`src/rtl/pe_send_arbiter_pkg.sv`:
```
// Shared PE header: router/injection sizing, send-arbiter FSM encodings and
// requester indices used across the PE datapath.
package pe_send_arbiter_pkg;

  localparam int PE_ROUTER_ADDR_W = 6;
  localparam int PE_DATA_W        = 16;
  localparam int PE_SEND_CREDITS  = 4;
  localparam int PE_NUM_SEND_REQ  = 3;

  localparam logic [0:0] ST_IDLE   = 1'b0;
  localparam logic [0:0] ST_LOCKED = 1'b1;

  localparam int REQ_PSUM   = 0;
  localparam int REQ_ACT    = 1;
  localparam int REQ_RESULT = 2;

  // Round-robin successor of idx in a ring of n entries.
  function automatic int unsigned rr_next(input int unsigned idx, input int unsigned n);
    return (idx + 1 >= n) ? 0 : idx + 1;
  endfunction

endpackage

```
`src/rtl/pe_send_arbiter_rr_arbiter.sv`:
```
// Rotating-priority arbiter: one-hot grant to the first set req bit at or
// after ptr, wrapping modulo N. Shared by other PE resources.
module rr_arbiter #(
  parameter int N = 3,
  localparam int PW = (N > 1) ? $clog2(N) : 1
) (
  input  logic [N-1:0]  req,
  input  logic [PW-1:0] ptr,
  output logic [N-1:0]  grant
);

  int   idx;
  logic found;

  always_comb begin
    grant = '0;
    found = 1'b0;
    idx   = 0;
    for (int k = 0; k < N; k++) begin
      idx = (int'(ptr) + k) % N;
      if (!found && req[idx]) begin
        grant[idx] = 1'b1;
        found      = 1'b1;
      end
    end
  end

endmodule

```
`src/rtl/pe_send_arbiter.sv`:
```
// PE send arbiter: round-robin burst-locked selection of send requesters into
// a credit-limited router injection port, with one registered output stage.
//
//  state  | meaning
//  IDLE   | no burst open; round-robin among all valid requesters from rr_ptr
//  LOCKED | burst open; only owner may transfer until its last flit
module pe_send_arbiter
  import pe_send_arbiter_pkg::*;
#(
  parameter int NUM_REQ    = PE_NUM_SEND_REQ,
  parameter int DATA_WIDTH = PE_DATA_W,
  parameter int ADDR_WIDTH = PE_ROUTER_ADDR_W,
  parameter int CREDITS    = PE_SEND_CREDITS
) (
  input  logic                          clk,
  input  logic                          rst,
  input  logic [NUM_REQ-1:0]            req_valid,
  input  logic [NUM_REQ-1:0]            req_last,
  input  logic [NUM_REQ*DATA_WIDTH-1:0] req_data,
  input  logic [NUM_REQ*ADDR_WIDTH-1:0] req_addr,
  output logic [NUM_REQ-1:0]            req_ready,
  input  logic                          credit_return,
  output logic                          send_en,
  output logic [DATA_WIDTH-1:0]         send_data,
  output logic [ADDR_WIDTH-1:0]         send_addr,
  output logic [1:0]                    send_src,
  output logic                          credit_err
);

  localparam int PW = (NUM_REQ > 1) ? $clog2(NUM_REQ) : 1;
  localparam int CW = $clog2(CREDITS + 1);

  logic [0:0]            state_q, state_d;
  logic [PW-1:0]         owner_q, owner_d;
  logic [PW-1:0]         rr_ptr_q, rr_ptr_d;
  logic [CW-1:0]         credit_cnt_q, credit_cnt_d;
  logic                  credit_err_q, credit_err_d;
  logic                  send_en_q, send_en_d;
  logic [DATA_WIDTH-1:0] send_data_q, send_data_d;
  logic [ADDR_WIDTH-1:0] send_addr_q, send_addr_d;
  logic [1:0]            send_src_q, send_src_d;

  logic [NUM_REQ-1:0]    owner_mask;
  logic [NUM_REQ-1:0]    arb_req;
  logic [PW-1:0]         arb_ptr;
  logic [NUM_REQ-1:0]    arb_grant;
  logic                  xfer;
  logic [PW-1:0]         sel_idx;
  logic                  sel_last;
  logic [DATA_WIDTH-1:0] sel_data;
  logic [ADDR_WIDTH-1:0] sel_addr;

  // While locked, the owner is the only candidate; pointing the arbiter at it
  // keeps a single arbitration path for both states.
  always_comb begin
    owner_mask          = '0;
    owner_mask[owner_q] = 1'b1;
    if (state_q == ST_LOCKED) begin
      arb_req = req_valid & owner_mask;
      arb_ptr = owner_q;
    end else begin
      arb_req = req_valid;
      arb_ptr = rr_ptr_q;
    end
  end

  rr_arbiter #(.N(NUM_REQ)) u_rr_arbiter (
    .req   (arb_req),
    .ptr   (arb_ptr),
    .grant (arb_grant)
  );

  // Credits are taken from the registered count only; a returned credit is
  // never usable in the cycle it arrives.
  assign req_ready = (credit_cnt_q != '0) ? arb_grant : '0;
  assign xfer      = |req_ready;

  always_comb begin
    sel_idx  = '0;
    sel_last = 1'b0;
    sel_data = '0;
    sel_addr = '0;
    for (int i = 0; i < NUM_REQ; i++) begin
      if (req_ready[i]) begin
        sel_idx  = PW'(i);
        sel_last = req_last[i];
        sel_data = req_data[i*DATA_WIDTH +: DATA_WIDTH];
        sel_addr = req_addr[i*ADDR_WIDTH +: ADDR_WIDTH];
      end
    end
  end

  always_comb begin
    state_d  = state_q;
    owner_d  = owner_q;
    rr_ptr_d = rr_ptr_q;
    if (xfer) begin
      if (sel_last) begin
        state_d  = ST_IDLE;
        rr_ptr_d = PW'(rr_next(32'(sel_idx), NUM_REQ));
      end else begin
        state_d = ST_LOCKED;
        owner_d = sel_idx;
      end
    end
  end

  always_comb begin
    credit_cnt_d = credit_cnt_q;
    credit_err_d = credit_err_q;
    if (xfer && !credit_return) begin
      credit_cnt_d = credit_cnt_q - CW'(1);
    end else if (!xfer && credit_return) begin
      if (credit_cnt_q == CW'(CREDITS)) begin
        credit_err_d = 1'b1;
      end else begin
        credit_cnt_d = credit_cnt_q + CW'(1);
      end
    end
  end

  always_comb begin
    send_en_d   = xfer;
    send_data_d = xfer ? sel_data : '0;
    send_addr_d = xfer ? sel_addr : '0;
    send_src_d  = xfer ? 2'(sel_idx) : 2'b00;
  end

  always_ff @(posedge clk or posedge rst) begin
    if (rst) begin
      state_q      <= ST_IDLE;
      owner_q      <= '0;
      rr_ptr_q     <= '0;
      credit_cnt_q <= CW'(CREDITS);
      credit_err_q <= 1'b0;
      send_en_q    <= 1'b0;
      send_data_q  <= '0;
      send_addr_q  <= '0;
      send_src_q   <= 2'b00;
    end else begin
      state_q      <= state_d;
      owner_q      <= owner_d;
      rr_ptr_q     <= rr_ptr_d;
      credit_cnt_q <= credit_cnt_d;
      credit_err_q <= credit_err_d;
      send_en_q    <= send_en_d;
      send_data_q  <= send_data_d;
      send_addr_q  <= send_addr_d;
      send_src_q   <= send_src_d;
    end
  end

  assign send_en    = send_en_q;
  assign send_data  = send_data_q;
  assign send_addr  = send_addr_q;
  assign send_src   = send_src_q;
  assign credit_err = credit_err_q;

endmodule
```
`config.mk`:
```
export PLATFORM = ihp-sg13g2
export DESIGN_NAME = pe_send_arbiter
export DESIGN_NICKNAME = d
export VERILOG_FILES = /design/src/rtl/pe_send_arbiter_pkg.sv /design/src/rtl/pe_send_arbiter_rr_arbiter.sv /design/src/rtl/pe_send_arbiter.sv
export SDC_FILE = /design/constraint.sdc
export NUM_CORES = 1
export LEC_CHECK = 0
export ABC_CLOCK_PERIOD_IN_PS = 1600
export BUFFER_PORTS_ARGS = -buffer_cell sg13g2_buf_1
export CORE_MARGIN = 20
export CORE_UTILIZATION = 36
export CTS_BUF_LIST = sg13g2_buf_16
export CTS_CLUSTER_SIZE = 7
export DETAILED_ROUTE_END_ITERATION = 10
export PLACE_DENSITY_LB_ADDON = 0.25
export SYNTH_ARGS = -nofsm -noshare
export SYNTH_HDL_FRONTEND = slang
export SYNTH_SLANG_ARGS = --single-unit
```
`constraint.sdc`:
```
create_clock -name clk -period 1.6 [get_ports clk]
set_input_delay 0.4 -clock clk [delete_from_list [all_inputs] [get_ports clk]]
set_output_delay 0.4 -clock clk [all_outputs]
set_load 0.02 [all_outputs]
```
==> results_tabular.tex, run 1 <==
\begin{tabular}{lr}
\hline
Metric & Value \\
\hline
\multicolumn{2}{l}{\textbf{Layout}} \\
\quad Area growth from synthesis to final layout & 41.7\% \\
\quad Final net count & slightly below 400 \\
\quad Number of fill cells & about 470 \\
\quad Fraction of final layout cells with drive strength greater than 1 & 0.0505 \\
\quad Count of antenna diodes in the layout & 0 \\
\quad Post-route cell area & around 4300 um\^{}2 \\
\multicolumn{2}{l}{\textbf{GRT}} \\
\quad Total global-route track usage & 0.0625 \\
\quad Wire length of the first global-routing pass & approximately 12000 um \\
\quad Via count of the first global-routing pass & between 1500 and 2000 \\
\quad Number of antenna violations at the first check in global routing & 0 \\
\quad Congestion Overflow GR & 0 \\
\quad Pin count of the biggest net entering global routing & 9 \\
\multicolumn{2}{l}{\textbf{STA}} \\
\quad Setup repair after global routing missed its margin & false \\
\quad Clk\_skew & a little over 2 ps \\
\quad Post-route minimum period & between 1500 and 2000 ps \\
\quad Slew Limit Headroom & 0.884 \\
\quad Final Hold Fails & 0 \\
\quad Aggregate negative setup slack & 0 ps \\
\quad Max-fanout violation count & 0 \\
\quad Setup violations, final & 0 \\
\quad Post-route fraction of the period consumed by the critical path & 0.942 \\
\quad Slew of the pin with the lowest slew margin & 292 ps \\
\quad Max Clk Rate & roughly 660 MHz \\
\quad Total count of max-transition violations in the final report & 0 \\
\multicolumn{2}{l}{\textbf{Synth}} \\
\quad Number of cells produced by synthesis & 187 \\
\quad Synth warn & 1 \\
\quad Synthesized netlist net count & $\sim$260 \\
\quad Total standard cell area after synthesis & about 3100 um\^{}2 \\
\quad Sequential-to-total area share from yosys stat & 0.546 \\
\quad Post-synthesis register bit count & 34 \\
\quad Distinct cell type count after synthesis & 22 \\
\quad Post-synthesis average cell area & 16.3 um\^{}2 \\
\multicolumn{2}{l}{\textbf{Status}} \\
\quad Status & finished, final reports clean \\
\multicolumn{2}{l}{\textbf{Min path}} \\
\quad Type of the most critical hold path & register to register \\
\quad Number of stages on the worst hold path & 1 \\
\multicolumn{2}{l}{\textbf{Drt}} \\
\quad Average routed wire per standard cell & 25.4 um \\
\quad Length of the first detailed-routing pass in iterations & 4 \\
\quad Via-per-instance ratio & $\sim$5.3 \\
\quad Final antenna-violating net count & 0 \\
\quad Number of DRC markers in iteration 0 & just under 80 \\
\quad DRC violation count after routing & 0 \\
\quad Wire length after detailed routing & 8050 um \\
\quad Count of vias placed by the detailed router & between 1500 and 2000 \\
\multicolumn{2}{l}{\textbf{Die}} \\
\quad Die Ht & $\sim$130 um \\
\quad Row Count & 23 \\
\quad Number of ports placed on the die boundary & $\sim$100 \\
\quad Taps Inserted & 0 \\
\quad X dimension of the die & 132 um \\
\quad Floorplan core area & approximately 8000 um\^{}2 \\
\quad Initial cell density of the core & 0.383 \\
\quad Area of the die & between 15000 and 20000 um\^{}2 \\
\multicolumn{2}{l}{\textbf{Pwr}} \\
\quad Tot Pwr & 4.12 mW \\
\quad Lkg Pwr & 251 nW \\
\quad Cell area power density & approximately 950 nW/um\^{}2 \\
\quad Worst supply voltage drop on vdd & 7.81 mV \\
\multicolumn{2}{l}{\textbf{Clock tree}} \\
\quad Max Buffers Root-to-Sink & 2 \\
\quad Clock edge transition at the registers on the reported setup and hold paths & 20 ps \\
\quad H-tree depth & 3 \\
\quad Number of sinks handled by clock tree synthesis & 34 \\
\quad Clock root cell & buf\_16 \\
\quad Hold-fix buffer count after cts & 0 \\
\quad Post-cts repair resize count & 0 \\
\quad Clock insertion delay at the later pin of the skew report & roughly 160 ps \\
\quad Count of buffers added by post-CTS timing repair for setup & 0 \\
\quad Clock buffer count from CTS & 9 \\
\quad CTS tree & built \\
\multicolumn{2}{l}{\textbf{Placed design}} \\
\quad Post-detail-place hpwl & between 6000 and 7000 um \\
\quad Buffers on Ports & around 100 \\
\quad Final weighted congestion in routability-driven placement & 0.592 \\
\quad Area after DPL & 3880 um\^{}2 \\
\multicolumn{2}{l}{\textbf{Setup path}} \\
\quad Cell chain of the critical path & buf\_1, nor2b\_2, nand3\_1, a21o\_1, inv\_1, buf\_2 \\
\quad Worst path top cell family by delay & buffers and inverters \\
\quad Crit-path slowest cell & a21o\_1 \\
\quad Critical path depth in cells & 6 \\
\quad Kind of start point of the critical path & primary input \\
\quad Category of the worst setup path capture point & output port \\
\quad Critical path's largest stage delay & 160 ps \\
\quad Worst-path maximum fanout & 4 \\
\quad CP bufs+invs & 3 \\
\quad Type of the worst setup path & primary input to output port \\
\quad Required time reported for the critical path endpoint & approximately 1200 ps \\
\quad Critical path data arrival time & 1110 ps \\
\quad Worst r2r path cells & 8 \\
\multicolumn{2}{l}{\textbf{Job}} \\
\quad Reported max-cap violation count & 0 \\
\hline
\end{tabular}
synth_stat cells:
cell,n,area share
dfrbpq_1,34,0.55
inv_1,31,0.055
o21ai_1,30,0.089
a22oi_1,26,0.092
a21oi_1,8,0.024
nand2b_1,6,0.018
nor2b_1,6,0.018
buf_2,5,0.015
nor2_1,5,0.012
nor3_1,5,0.015
a21o_1,4,0.017
and2_1,4,0.012
nor2_2,4,0.014
buf_1,3,0.0071
nand3_1,3,0.0089
nand3b_1,3,0.012
a221oi_1,2,0.0095
mux2_1,2,0.012
nand4_1,2,0.0071
or4_1,2,0.0095
nand2_1,1,0.0024
xnor2_1,1,0.0048
path summary, 6_finish.rpt:
path                                               from                      to  slack, ps
worst max-delay path                       req_valid[1]            req_ready[1]         90
worst min-delay path             credit_err$_DFFE_PP0P_  credit_err$_DFFE_PP0P_        280
worst max register to register  rr_ptr_q[1]$_DFFE_PP0P_  send_data[2]$_DFF_PP0_        210
worst min register to register   credit_err$_DFFE_PP0P_  credit_err$_DFFE_PP0P_        280
max in group asynchronous                           rst  send_data[6]$_DFF_PP0_        730
min in group asynchronous                           rst       send_en$_DFF_PP0_        590
worst register-to-register path: cells and delay by family (launching register included):
family                 cells  stage delay [ps]
AOI/OAI and AO/OA          4              410
and+or+nand+nor            2              220
DFF                        1              260
buffers and inverters      2              360
cell usage in the layout, fill, tap and decap left out, types with 2 or more instances in the layout:
cell and instances:
buf_16 9, nor3_1 5, nor2_1 5, a221oi_1 2
nand4_1 2, buf_2 2, mux2_1 2, dfrbpq_1 34
a22oi_1 26, nand3b_1 3, buf_1 121, and2_1 4
nor2b_1 5, or4_1 2, a21o_1 4, a21oi_1 8
nand2b_1 6, o21ai_1 30, nor2_2 4, nand3_1 3
inv_1 37
per-layer routing:
metal / vias to the layer above / wire length (um) / GRT usage
Metal5: - / 0 / 0
Metal4: 0 / 152 / 0
Metal3: 22 / 3790 / 0.107
Metal2: 719 / 4110 / 0.147
Metal1: 938 / - / -
metrics by stage:
stage                     std cells  worst slack (ps)  utilization  hold slack, ps
after CTS                       317              53.3        0.542             287
after global routing            317              17.8        0.543             301
final                           317              92.0        0.543             281
after detailed placement        302              41.6        0.487             279
after global placement          302              71.0        0.487             273
after floorplan                 187               183            -             277
where the power goes:
| part | total [mW] | switching, mW | internal, mW |
|---|---|---|---|
| logic | 1.22 | 0.756 | 0.465 |
| registers | 1.77 | 0.125 | 1.64 |
| clock network | 1.13 | 0.301 | 0.827 |
| total | 4.12 | 1.18 | 2.93 |
final cells by class:
class | instances | area [um^2] | area share
Clock inverter | 6 | 32.7 | 0.00755
Clock buffer | 9 | 408 | 0.0943
Sequential cell | 34 | 1670 | 0.385
Timing Repair Buffer | 123 | 896 | 0.207
Multi-Input combinational cell | 114 | 1160 | 0.267
Inverter | 31 | 169 | 0.0390
cell families (layout without fill, tap and decap cells):
group                     Yosys count  after routing  synth area share
and+or+nand+nor                    41             41             0.129
muxes                               2              2            0.0119
xor gates and xnor gates            1              1           0.00475
buffers and inverters              39            169            0.0773
AOI/OAI and AO/OA                  70             70             0.231
DFF                                34             34             0.546
registers in the layout, indices dropped and copies added, names as in the netlist:
signal and cells:
credit_cnt_q 3, rr_ptr_q 2, credit_err 1, owner_q 2, send_en 1, send_src 2, state_q 1, send_data 16
send_addr 6
(Power assumes the default switching activity.)
==> run 2, diff against run 1 <==
--- a/config.mk
+++ b/config.mk
@@ -5,11 +5,12 @@
 export SDC_FILE = /design/constraint.sdc
 export NUM_CORES = 1
 export LEC_CHECK = 0
+export ABC_AREA = 1
 export ABC_CLOCK_PERIOD_IN_PS = 1600
 export BUFFER_PORTS_ARGS = -buffer_cell sg13g2_buf_1
 export CORE_MARGIN = 20
 export CORE_UTILIZATION = 36
-export CTS_BUF_LIST = sg13g2_buf_16
+export CTS_BUF_LIST = sg13g2_buf_4
 export CTS_CLUSTER_SIZE = 7
 export DETAILED_ROUTE_END_ITERATION = 10
 export PLACE_DENSITY_LB_ADDON = 0.25
==> run 2 against run 1 <==
The run now ends with setup timing unresolved. Flip-flop and latch count unchanged. Die area rose by 6.5%. Final cell count up 26%. Core utilization increased by 0.90 points. Sequential share of layout area down 3.8 points. Non-clock buffer count increased by 31. Design area rose by 11%. Hold slack better by 13 ps. Routed wire length is 9.1% higher. Critical endpoint is now req_ready[0].
==> results_tabular.tex, run 2 <==
\begin{tabular}{lr}
\hline
Metric & Value \\
\hline
\multicolumn{2}{l}{\textbf{Min path}} \\
\quad Type of the most critical hold path & register to register \\
\multicolumn{2}{l}{\textbf{Status}} \\
\quad Status & complete, but fails checks \\
\quad Violated checks & setup timing \\
\multicolumn{2}{l}{\textbf{Setup path}} \\
\quad Worst-path maximum fanout & 6 (+2) \\
\quad Category of the worst setup path capture point & output port \\
\quad Required time reported for the critical path endpoint & 1200 ps (about the same) \\
\quad Type of the worst setup path & register to output port \\
\quad Critical path data arrival time & 1300 ps (+190 ps) \\
\quad Kind of start point of the critical path & register \\
\multicolumn{2}{l}{\textbf{STA}} \\
\quad Setup repair after global routing missed its margin & true \\
\quad Final WS setup & -104 ps (-196 ps) \\
\quad Aggregate negative setup slack & -555 ps (-555 ps) \\
\quad Final Hold Fails & 0 (unchanged) \\
\quad Hold WS & 293 ps (+12.5 ps) \\
\quad Clk\_skew & 4.03 ps (+2.02 ps) \\
\quad Setup violations, final & 14 (+14) \\
\quad Post-route minimum period & 1700 ps (+196 ps) \\
\quad Total count of max-transition violations in the final report & 0 (unchanged) \\
\quad Slew Limit Headroom & 0.907 (+0.0232) \\
\quad Post-route fraction of the period consumed by the critical path & 1.06 (+0.122) \\
\quad Slew of the pin with the lowest slew margin & 233 ps (-58.2 ps) \\
\quad Max-fanout violation count & 0 (unchanged) \\
\quad Max Clk Rate & 587 MHz (-11\%) \\
\multicolumn{2}{l}{\textbf{Synth}} \\
\quad Number of cells produced by synthesis & 238 (+27\%) \\
\quad Area share of the largest cell type after synthesis & 0.498 (-0.0473) \\
\quad Post-synthesis average cell area & 14.0 um\^{}2 (-14\%) \\
\quad Distinct cell type count after synthesis & 19 (-14\%) \\
\quad Synth Flop Type & dfrbpq\_1 \\
\quad Total standard cell area after synthesis & 3340 um\^{}2 (+9.4\%) \\
\quad Sequential-to-total area share from yosys stat & 0.498 (-0.0473) \\
\quad Synth top area cells & dfrbpq\_1 (50\%), nand2\_1 (20\%), nand3\_1 (9.8\%) \\
\quad Synth warn & 1 (unchanged) \\
\quad Cell taking the most area after synthesis & dfrbpq\_1 \\
\quad Synthesized netlist net count & 313 (+19\%) \\
\quad Post-synthesis register bit count & 34 (unchanged) \\
\quad Most common library cells after synthesis & nand2\_1 (92), nand3\_1 (36), dfrbpq\_1 (34) \\
\quad Most numerous cell in the Yosys netlist & nand2\_1 \\
\multicolumn{2}{l}{\textbf{Clock tree}} \\
\quad Clock buffer count from CTS & 9 (unchanged) \\
\quad Number of sinks handled by clock tree synthesis & 34 (unchanged) \\
\quad CTS tree & built \\
\quad Hold-fix buffer count after cts & 0 (unchanged) \\
\quad H-tree depth & 3 (unchanged) \\
\quad Max Buffers Root-to-Sink & 2 (unchanged) \\
\quad Clock edge transition at the registers on the reported setup and hold paths & 40 ps (+20 ps) \\
\quad Clock root cell & buf\_4 \\
\quad Clock insertion delay at the later pin of the skew report & 220 ps (+60 ps) \\
\multicolumn{2}{l}{\textbf{Layout}} \\
\quad Count of antenna diodes in the layout & 0 (unchanged) \\
\quad Number of fill cells & 512 (+8.2\%) \\
\quad Final net count & 472 (+22\%) \\
\quad Post-route cell area & 4810 um\^{}2 (+11\%) \\
\quad Flip-flop count of the largest register, all copies and words added & 16 (unchanged) \\
\quad Area growth from synthesis to final layout & 43.8\% \\
\quad Most frequent standard cell in the layout excluding fill and tap cells & buf\_1 \\
\quad Count of non-filler cells in the finished layout & 401 (+26\%) \\
\quad Fraction of final layout cells with drive strength greater than 1 & 0.190 (+0.139) \\
\quad Most frequent cells in the layout & buf\_1 (136), nand2\_1 (84), nand3\_1 (36) \\
\multicolumn{2}{l}{\textbf{Drt}} \\
\quad Length of the first detailed-routing pass in iterations & 4 (unchanged) \\
\quad Via-per-instance ratio & 4.80 (-9.5\%) \\
\quad Number of DRC markers in iteration 0 & 102 (+31\%) \\
\quad DRC violation count after routing & 0 (unchanged) \\
\quad Count of vias placed by the detailed router & 1923 (+15\%) \\
\quad Average routed wire per standard cell & 21.9 um (-14\%) \\
\quad Final antenna-violating net count & 0 (unchanged) \\
\quad Wire length after detailed routing & 8780 um (+9.1\%) \\
\multicolumn{2}{l}{\textbf{Placed design}} \\
\quad Post-detail-place hpwl & 7060 um (+4.4\%) \\
\quad Buffers on Ports & 103 (unchanged) \\
\quad Area after DPL & 4320 um\^{}2 (+11\%) \\
\quad Final weighted congestion in routability-driven placement & 0.609 (+2.8\%) \\
\quad Placed insts & 368 (+22\%) \\
\multicolumn{2}{l}{\textbf{Die}} \\
\quad Number of ports placed on the die boundary & 104 (unchanged) \\
\quad X dimension of the die & 136 um (+3.2\%) \\
\quad Row Count & 24 (+4.3\%) \\
\quad Taps Inserted & 0 (unchanged) \\
\quad Area of the die & 18600 um\^{}2 (+6.5\%) \\
\quad Initial cell density of the core & 0.384 (+0.000641) \\
\quad Floorplan core area & 8710 um\^{}2 (+9.3\%) \\
\quad Die Ht & 136 um (+3.2\%) \\
\multicolumn{2}{l}{\textbf{Job}} \\
\quad Reported max-cap violation count & 0 (unchanged) \\
\multicolumn{2}{l}{\textbf{GRT}} \\
\quad Wire length of the first global-routing pass & 13300 um (+12\%) \\
\quad Congestion Overflow GR & 0 (unchanged) \\
\quad Pin count of the biggest net entering global routing & 9 (unchanged) \\
\quad Total global-route track usage & 0.0678 (+0.00529) \\
\quad Via count of the first global-routing pass & 2089 (+18\%) \\
\quad Number of antenna violations at the first check in global routing & 0 (unchanged) \\
\hline
\end{tabular}
[run 2: cell types whose count changed after synthesis, sizes merged, moves of 3 or more]
cell / change
nand2: +110
nand3b: -3
o21ai: -26
a21oi: -7
inv: -15
nand3: +33
nor2b: -3
nor2: +10
and2: -4
nor3: -5
a22oi: -25
a21o: -3
[run 2: timing repair]
item | 4_1_cts | 5_1_grt
hold endpoints to repair | 0 | 0
endpoints found under the setup margin | 23 | 35
pin swaps | 14 | 13
setup buffers | 13 | 7
gates resized for setup | 25 | 19
[run 2: logic make-up after synthesis]
logic type	after synthesis	share of synthesized area
AO/OA/AOI/OAI	7	0.0206
flip-flops	34	0.498
buffers and inverters	22	0.0429
AND/OR/NAND/NOR	174	0.434
XOR/XNOR	1	0.00434
[run 2: layer usage]
| metal | track usage | wire (um) |
|---|---|---|
| Metal2 | 0.158 | 4380 |
| Metal3 | 0.118 | 4290 |
| Metal4 | 0 | 103 |
| Metal5 | 0 | 0 |
[run 2: metrics by stage]
step	util	setup slack [ps]
2_1_floorplan	-	2.72
3_3_place_gp	0.496	-78.3
3_5_place_dp	0.496	-107
4_1_cts	0.538	-101
5_1_grt	0.552	-250
6_report	0.552	-104
[run 2: worst paths after layout]
kind | start | endpoint | slack, ps | cells after the start
worst max-delay path | state_q$_DFFE_PP0P_ | req_ready[0] | -100 | 15
worst min-delay path | credit_err$_DFFE_PP0P_ | credit_err$_DFFE_PP0P_ | 290 | 1
worst max register to register | state_q$_DFFE_PP0P_ | credit_cnt_q[0]$_DFFE_PP0P_ | -40 | 20
worst min register to register | credit_err$_DFFE_PP0P_ | credit_err$_DFFE_PP0P_ | 290 | 1
max in group asynchronous | rst | send_data[1]$_DFF_PP0_ | 680 | 4
min in group asynchronous | rst | send_data[7]$_DFF_PP0_ | 510 | 2
[run 2: critical path: stages, from the launching register on]
cell,delay (ps)
dfrbpq_2,240
inv_4,50
nand2_2,40
nand2_2,70
buf_2,90
nor2_2,80
nand2_2,70
nand2_2,40
nor2_2,30
nand2_2,30
nor2b_1,40
nor2b_1,70
nand2_2,70
nand2_2,50
inv_4,40
buf_8,80
[run 2: layout make-up]
class | count | area [um^2] | area share
Timing Repair Buffer | 154 | 1280 | 0.266
Multi-Input combinational cell | 182 | 1590 | 0.330
Clock buffer | 9 | 131 | 0.0272
Inverter | 16 | 111 | 0.0230
Clock inverter | 6 | 32.7 | 0.00680
Sequential cell | 34 | 1670 | 0.347
Power of run 2 is left out: the tool's default activity adds up to more than one toggle a clock period on the data nets, which glitch-free logic cannot reach.
==> run 3, diff against run 2 <==
--- a/config.mk
+++ b/config.mk
@@ -9,11 +9,11 @@
 export ABC_CLOCK_PERIOD_IN_PS = 1600
 export BUFFER_PORTS_ARGS = -buffer_cell sg13g2_buf_1
 export CORE_MARGIN = 20
-export CORE_UTILIZATION = 36
+export CORE_UTILIZATION = 48
 export CTS_BUF_LIST = sg13g2_buf_4
 export CTS_CLUSTER_SIZE = 7
 export DETAILED_ROUTE_END_ITERATION = 10
-export PLACE_DENSITY_LB_ADDON = 0.25
+export PLACE_DENSITY = 0.84
 export SYNTH_ARGS = -nofsm -noshare
 export SYNTH_HDL_FRONTEND = slang
 export SYNTH_SLANG_ARGS = --single-unit
==> run 3 against run 2 <==
Core utilization is 18 points higher. Via count is 4.1% higher. Worst setup slack worse by 27 ps. Global-route usage is 0.72 points higher. Non-clock buffer count is 2 lower. Flip-flop and latch count stayed put. The flow still finishes with violations (setup timing). Die area is 18% lower. Design area is 0.26% higher. Final cell count is 0.50% lower. Hold slack worse by 13 ps.
==> results_tabular.tex, run 3 (synthesized netlist as in run 2, its figures left out) <==
\begin{tabular}{lr}
\hline
Metric & Value \\
\hline
\multicolumn{2}{l}{\textbf{Setup path}} \\
\quad Register-to-Register Setup Slack & -50 ps (about the same) \\
\quad Critical path launch point & state\_q\$\_DFFE\_PP0P\_ \\
\quad Worst r2r path cells & 16 (-20\%) \\
\quad Kind of start point of the critical path & register \\
\quad Worst-path maximum fanout & 6 (unchanged) \\
\quad Critical path data arrival time & 1330 ps (+30 ps) \\
\quad Most frequent cell on the critical path & nand2\_2 \\
\quad Required time reported for the critical path endpoint & 1200 ps (about the same) \\
\quad Type of the worst setup path & register to output port \\
\quad Critical path's largest stage delay & 240 ps (about the same) \\
\quad Setup crit end & req\_ready[2] \\
\quad Cell chain of the critical path & nand2\_2, nand2\_2, nand2\_2, nand3\_1, nand2\_1, nor2\_2, nand3\_1, nand2b\_2, nand2\_2, inv\_4, buf\_8 \\
\quad End of the worst register-to-register path & owner\_q[0]\$\_DFFE\_PP0P\_ \\
\quad Category of the worst setup path capture point & output port \\
\quad Crit-path slowest cell & dfrbpq\_2 \\
\quad Startpoint of the worst-slack reg-to-reg timing path & state\_q\$\_DFFE\_PP0P\_ \\
\multicolumn{2}{l}{\textbf{Layout}} \\
\quad Most frequent cells in the layout & buf\_1 (131), nand2\_1 (84), nand3\_1 (36) \\
\quad Final core area utilization & 0.731 (+0.179) \\
\quad Number of fill cells & 319 (-38\%) \\
\quad Post-route cell area & 4820 um\^{}2 (+0.26\%) \\
\quad Count of antenna diodes in the layout & 0 (unchanged) \\
\quad Fraction of final layout cells with drive strength greater than 1 & 0.195 (+0.00596) \\
\quad Area growth from synthesis to final layout & 44.2\% \\
\quad Sequential cell area in the final layout & 1670 um\^{}2 (unchanged) \\
\quad Most frequent standard cell in the layout excluding fill and tap cells & buf\_1 \\
\quad Footprint of the multi-input gates & 1580 um\^{}2 (-0.46\%) \\
\quad Flip-flop count of the largest register, all copies and words added & 16 (unchanged) \\
\quad Final net count & 470 (-0.42\%) \\
\multicolumn{2}{l}{\textbf{Clock tree}} \\
\quad Number of sinks handled by clock tree synthesis & 34 (unchanged) \\
\quad Clock edge transition at the registers on the reported setup and hold paths & 40 ps (about the same) \\
\quad CTS tree & built \\
\quad Clock insertion delay at the later pin of the skew report & 220 ps (about the same) \\
\quad Clock root cell & buf\_4 \\
\quad Clock buffer count from CTS & 9 (unchanged) \\
\quad H-tree depth & 3 (unchanged) \\
\quad Max Buffers Root-to-Sink & 2 (unchanged) \\
\quad Hold-fix buffer count after cts & 0 (unchanged) \\
\multicolumn{2}{l}{\textbf{Drt}} \\
\quad Final antenna-violating net count & 0 (unchanged) \\
\quad Length of routed Metal3 wiring & 3980 um (-7.3\%) \\
\quad Metal2 wire length & 4540 um (+3.6\%) \\
\quad Average routed wire per standard cell & 22.2 um (+1.3\%) \\
\quad Length of the first detailed-routing pass in iterations & 4 (unchanged) \\
\quad Number of DRC markers in iteration 0 & 101 (-0.98\%) \\
\quad Routed wl Metal4 & 326 um (+220\%) \\
\quad Via-per-instance ratio & 5.02 (+4.6\%) \\
\quad Count of vias placed by the detailed router & 2001 (+4.1\%) \\
\quad Wire length after detailed routing & 8850 um (+0.76\%) \\
\quad DRC violation count after routing & 0 (unchanged) \\
\quad Highest metal layer used by the detailed router & Metal4 \\
\multicolumn{2}{l}{\textbf{STA}} \\
\quad Slew Limit Headroom & 0.913 (+0.00579) \\
\quad Final Hold Fails & 0 (unchanged) \\
\quad Setup violations, final & 10 (-4) \\
\quad Post-route fraction of the period consumed by the critical path & 1.08 (+0.0172) \\
\quad Post-route minimum period & 1730 ps (+27.5 ps) \\
\quad Final WS setup & -131 ps (-27.5 ps) \\
\quad Setup repair after global routing missed its margin & true \\
\quad Aggregate negative setup slack & -519 ps (+36.3 ps) \\
\quad Clk\_skew & 4.91 ps (+0.878 ps) \\
\quad Slew of the pin with the lowest slew margin & 219 ps (-14.5 ps) \\
\quad Max Clk Rate & 578 MHz (-1.6\%) \\
\quad Max-fanout violation count & 0 (unchanged) \\
\quad Total count of max-transition violations in the final report & 0 (unchanged) \\
\multicolumn{2}{l}{\textbf{Status}} \\
\quad Violated checks & setup timing \\
\quad Status & complete, but fails checks \\
\multicolumn{2}{l}{\textbf{Die}} \\
\quad Area of the die & 15200 um\^{}2 (-18\%) \\
\quad Initial cell density of the core & 0.507 (+0.123) \\
\quad Die Ht & 123 um (-9.5\%) \\
\quad X dimension of the die & 123 um (-9.5\%) \\
\quad Number of ports placed on the die boundary & 104 (unchanged) \\
\quad Taps Inserted & 0 (unchanged) \\
\quad Row Count & 21 (-13\%) \\
\quad Floorplan core area & 6590 um\^{}2 (-24\%) \\
\multicolumn{2}{l}{\textbf{GRT}} \\
\quad Wire length of the first global-routing pass & 12500 um (-6.1\%) \\
\quad Number of antenna violations at the first check in global routing & 0 (unchanged) \\
\quad Congestion Overflow GR & 0 (unchanged) \\
\quad Pin count of the biggest net entering global routing & 9 (unchanged) \\
\quad Via count of the first global-routing pass & 1968 (-5.8\%) \\
\quad Total global-route track usage & 0.0751 (+0.00725) \\
\multicolumn{2}{l}{\textbf{Placed design}} \\
\quad Buffers on Ports & 103 (unchanged) \\
\quad Final weighted congestion in routability-driven placement & 0.626 (+2.7\%) \\
\quad Post-Place Worst Slack & -81.8 ps (+25.6 ps) \\
\quad Post-detail-place hpwl & 6990 um (-1.1\%) \\
\quad Area after DPL & 4310 um\^{}2 (-0.21\%) \\
\multicolumn{2}{l}{\textbf{Min path}} \\
\quad Number of stages on the worst hold path & 1 (unchanged) \\
\quad Type of the most critical hold path & register to register \\
\quad Min-delay src & credit\_err\$\_DFFE\_PP0P\_ \\
\multicolumn{2}{l}{\textbf{Job}} \\
\quad Reported max-cap violation count & 0 (unchanged) \\
\hline
\end{tabular}
-- run 3: how the worst min path moves through the flow --
stage / end
final: credit_err$_DFFE_PP0P_
after global routing: credit_err$_DFFE_PP0P_
after CTS: credit_err$_DFFE_PP0P_
after detailed placement: credit_err$_DFFE_PP0P_
after global placement: credit_err$_DFFE_PP0P_
after floorplan: credit_cnt_q[1]$_DFFE_PP0P_
-- run 3: layer usage --
layer / up-vias / GRT usage
Metal1: 1099 / -
Metal2: 855 / 0.192
Metal3: 47 / 0.116
Metal4: 0 / 0.00246
Metal5: - / 0
-- run 3: cell type report --
type | instances | share of cell area
Multi-Input combinational cell | 182 | 0.328
Clock inverter | 6 | 0.00678
Sequential cell | 34 | 0.346
Timing Repair Buffer | 152 | 0.270
Clock buffer | 9 | 0.0271
Inverter | 16 | 0.0226
-- run 3: critical path, delay by kind of cell (launching register included) --
family | cells | cell delay [ps]
and+or+nand+nor | 9 | 750
DFF | 1 | 240
buffers and inverters | 2 | 110
-- run 3: timing repair --
action                                  4_1_cts  5_1_grt
cloned                                        0        0
pin swaps                                    16       16
resized for setup                            23       24
setup buffers                                 9        5
endpoints found under the setup margin       26       34
-- run 3: per-stage QoR --
step / hold slack [ps] / cells
after floorplan: 281 / 238
after global placement: 272 / 370
after detailed placement: 272 / 370
after CTS: 283 / 394
after global routing: 301 / 399
final: 281 / 399
Power of run 3 is left out for the same reason.
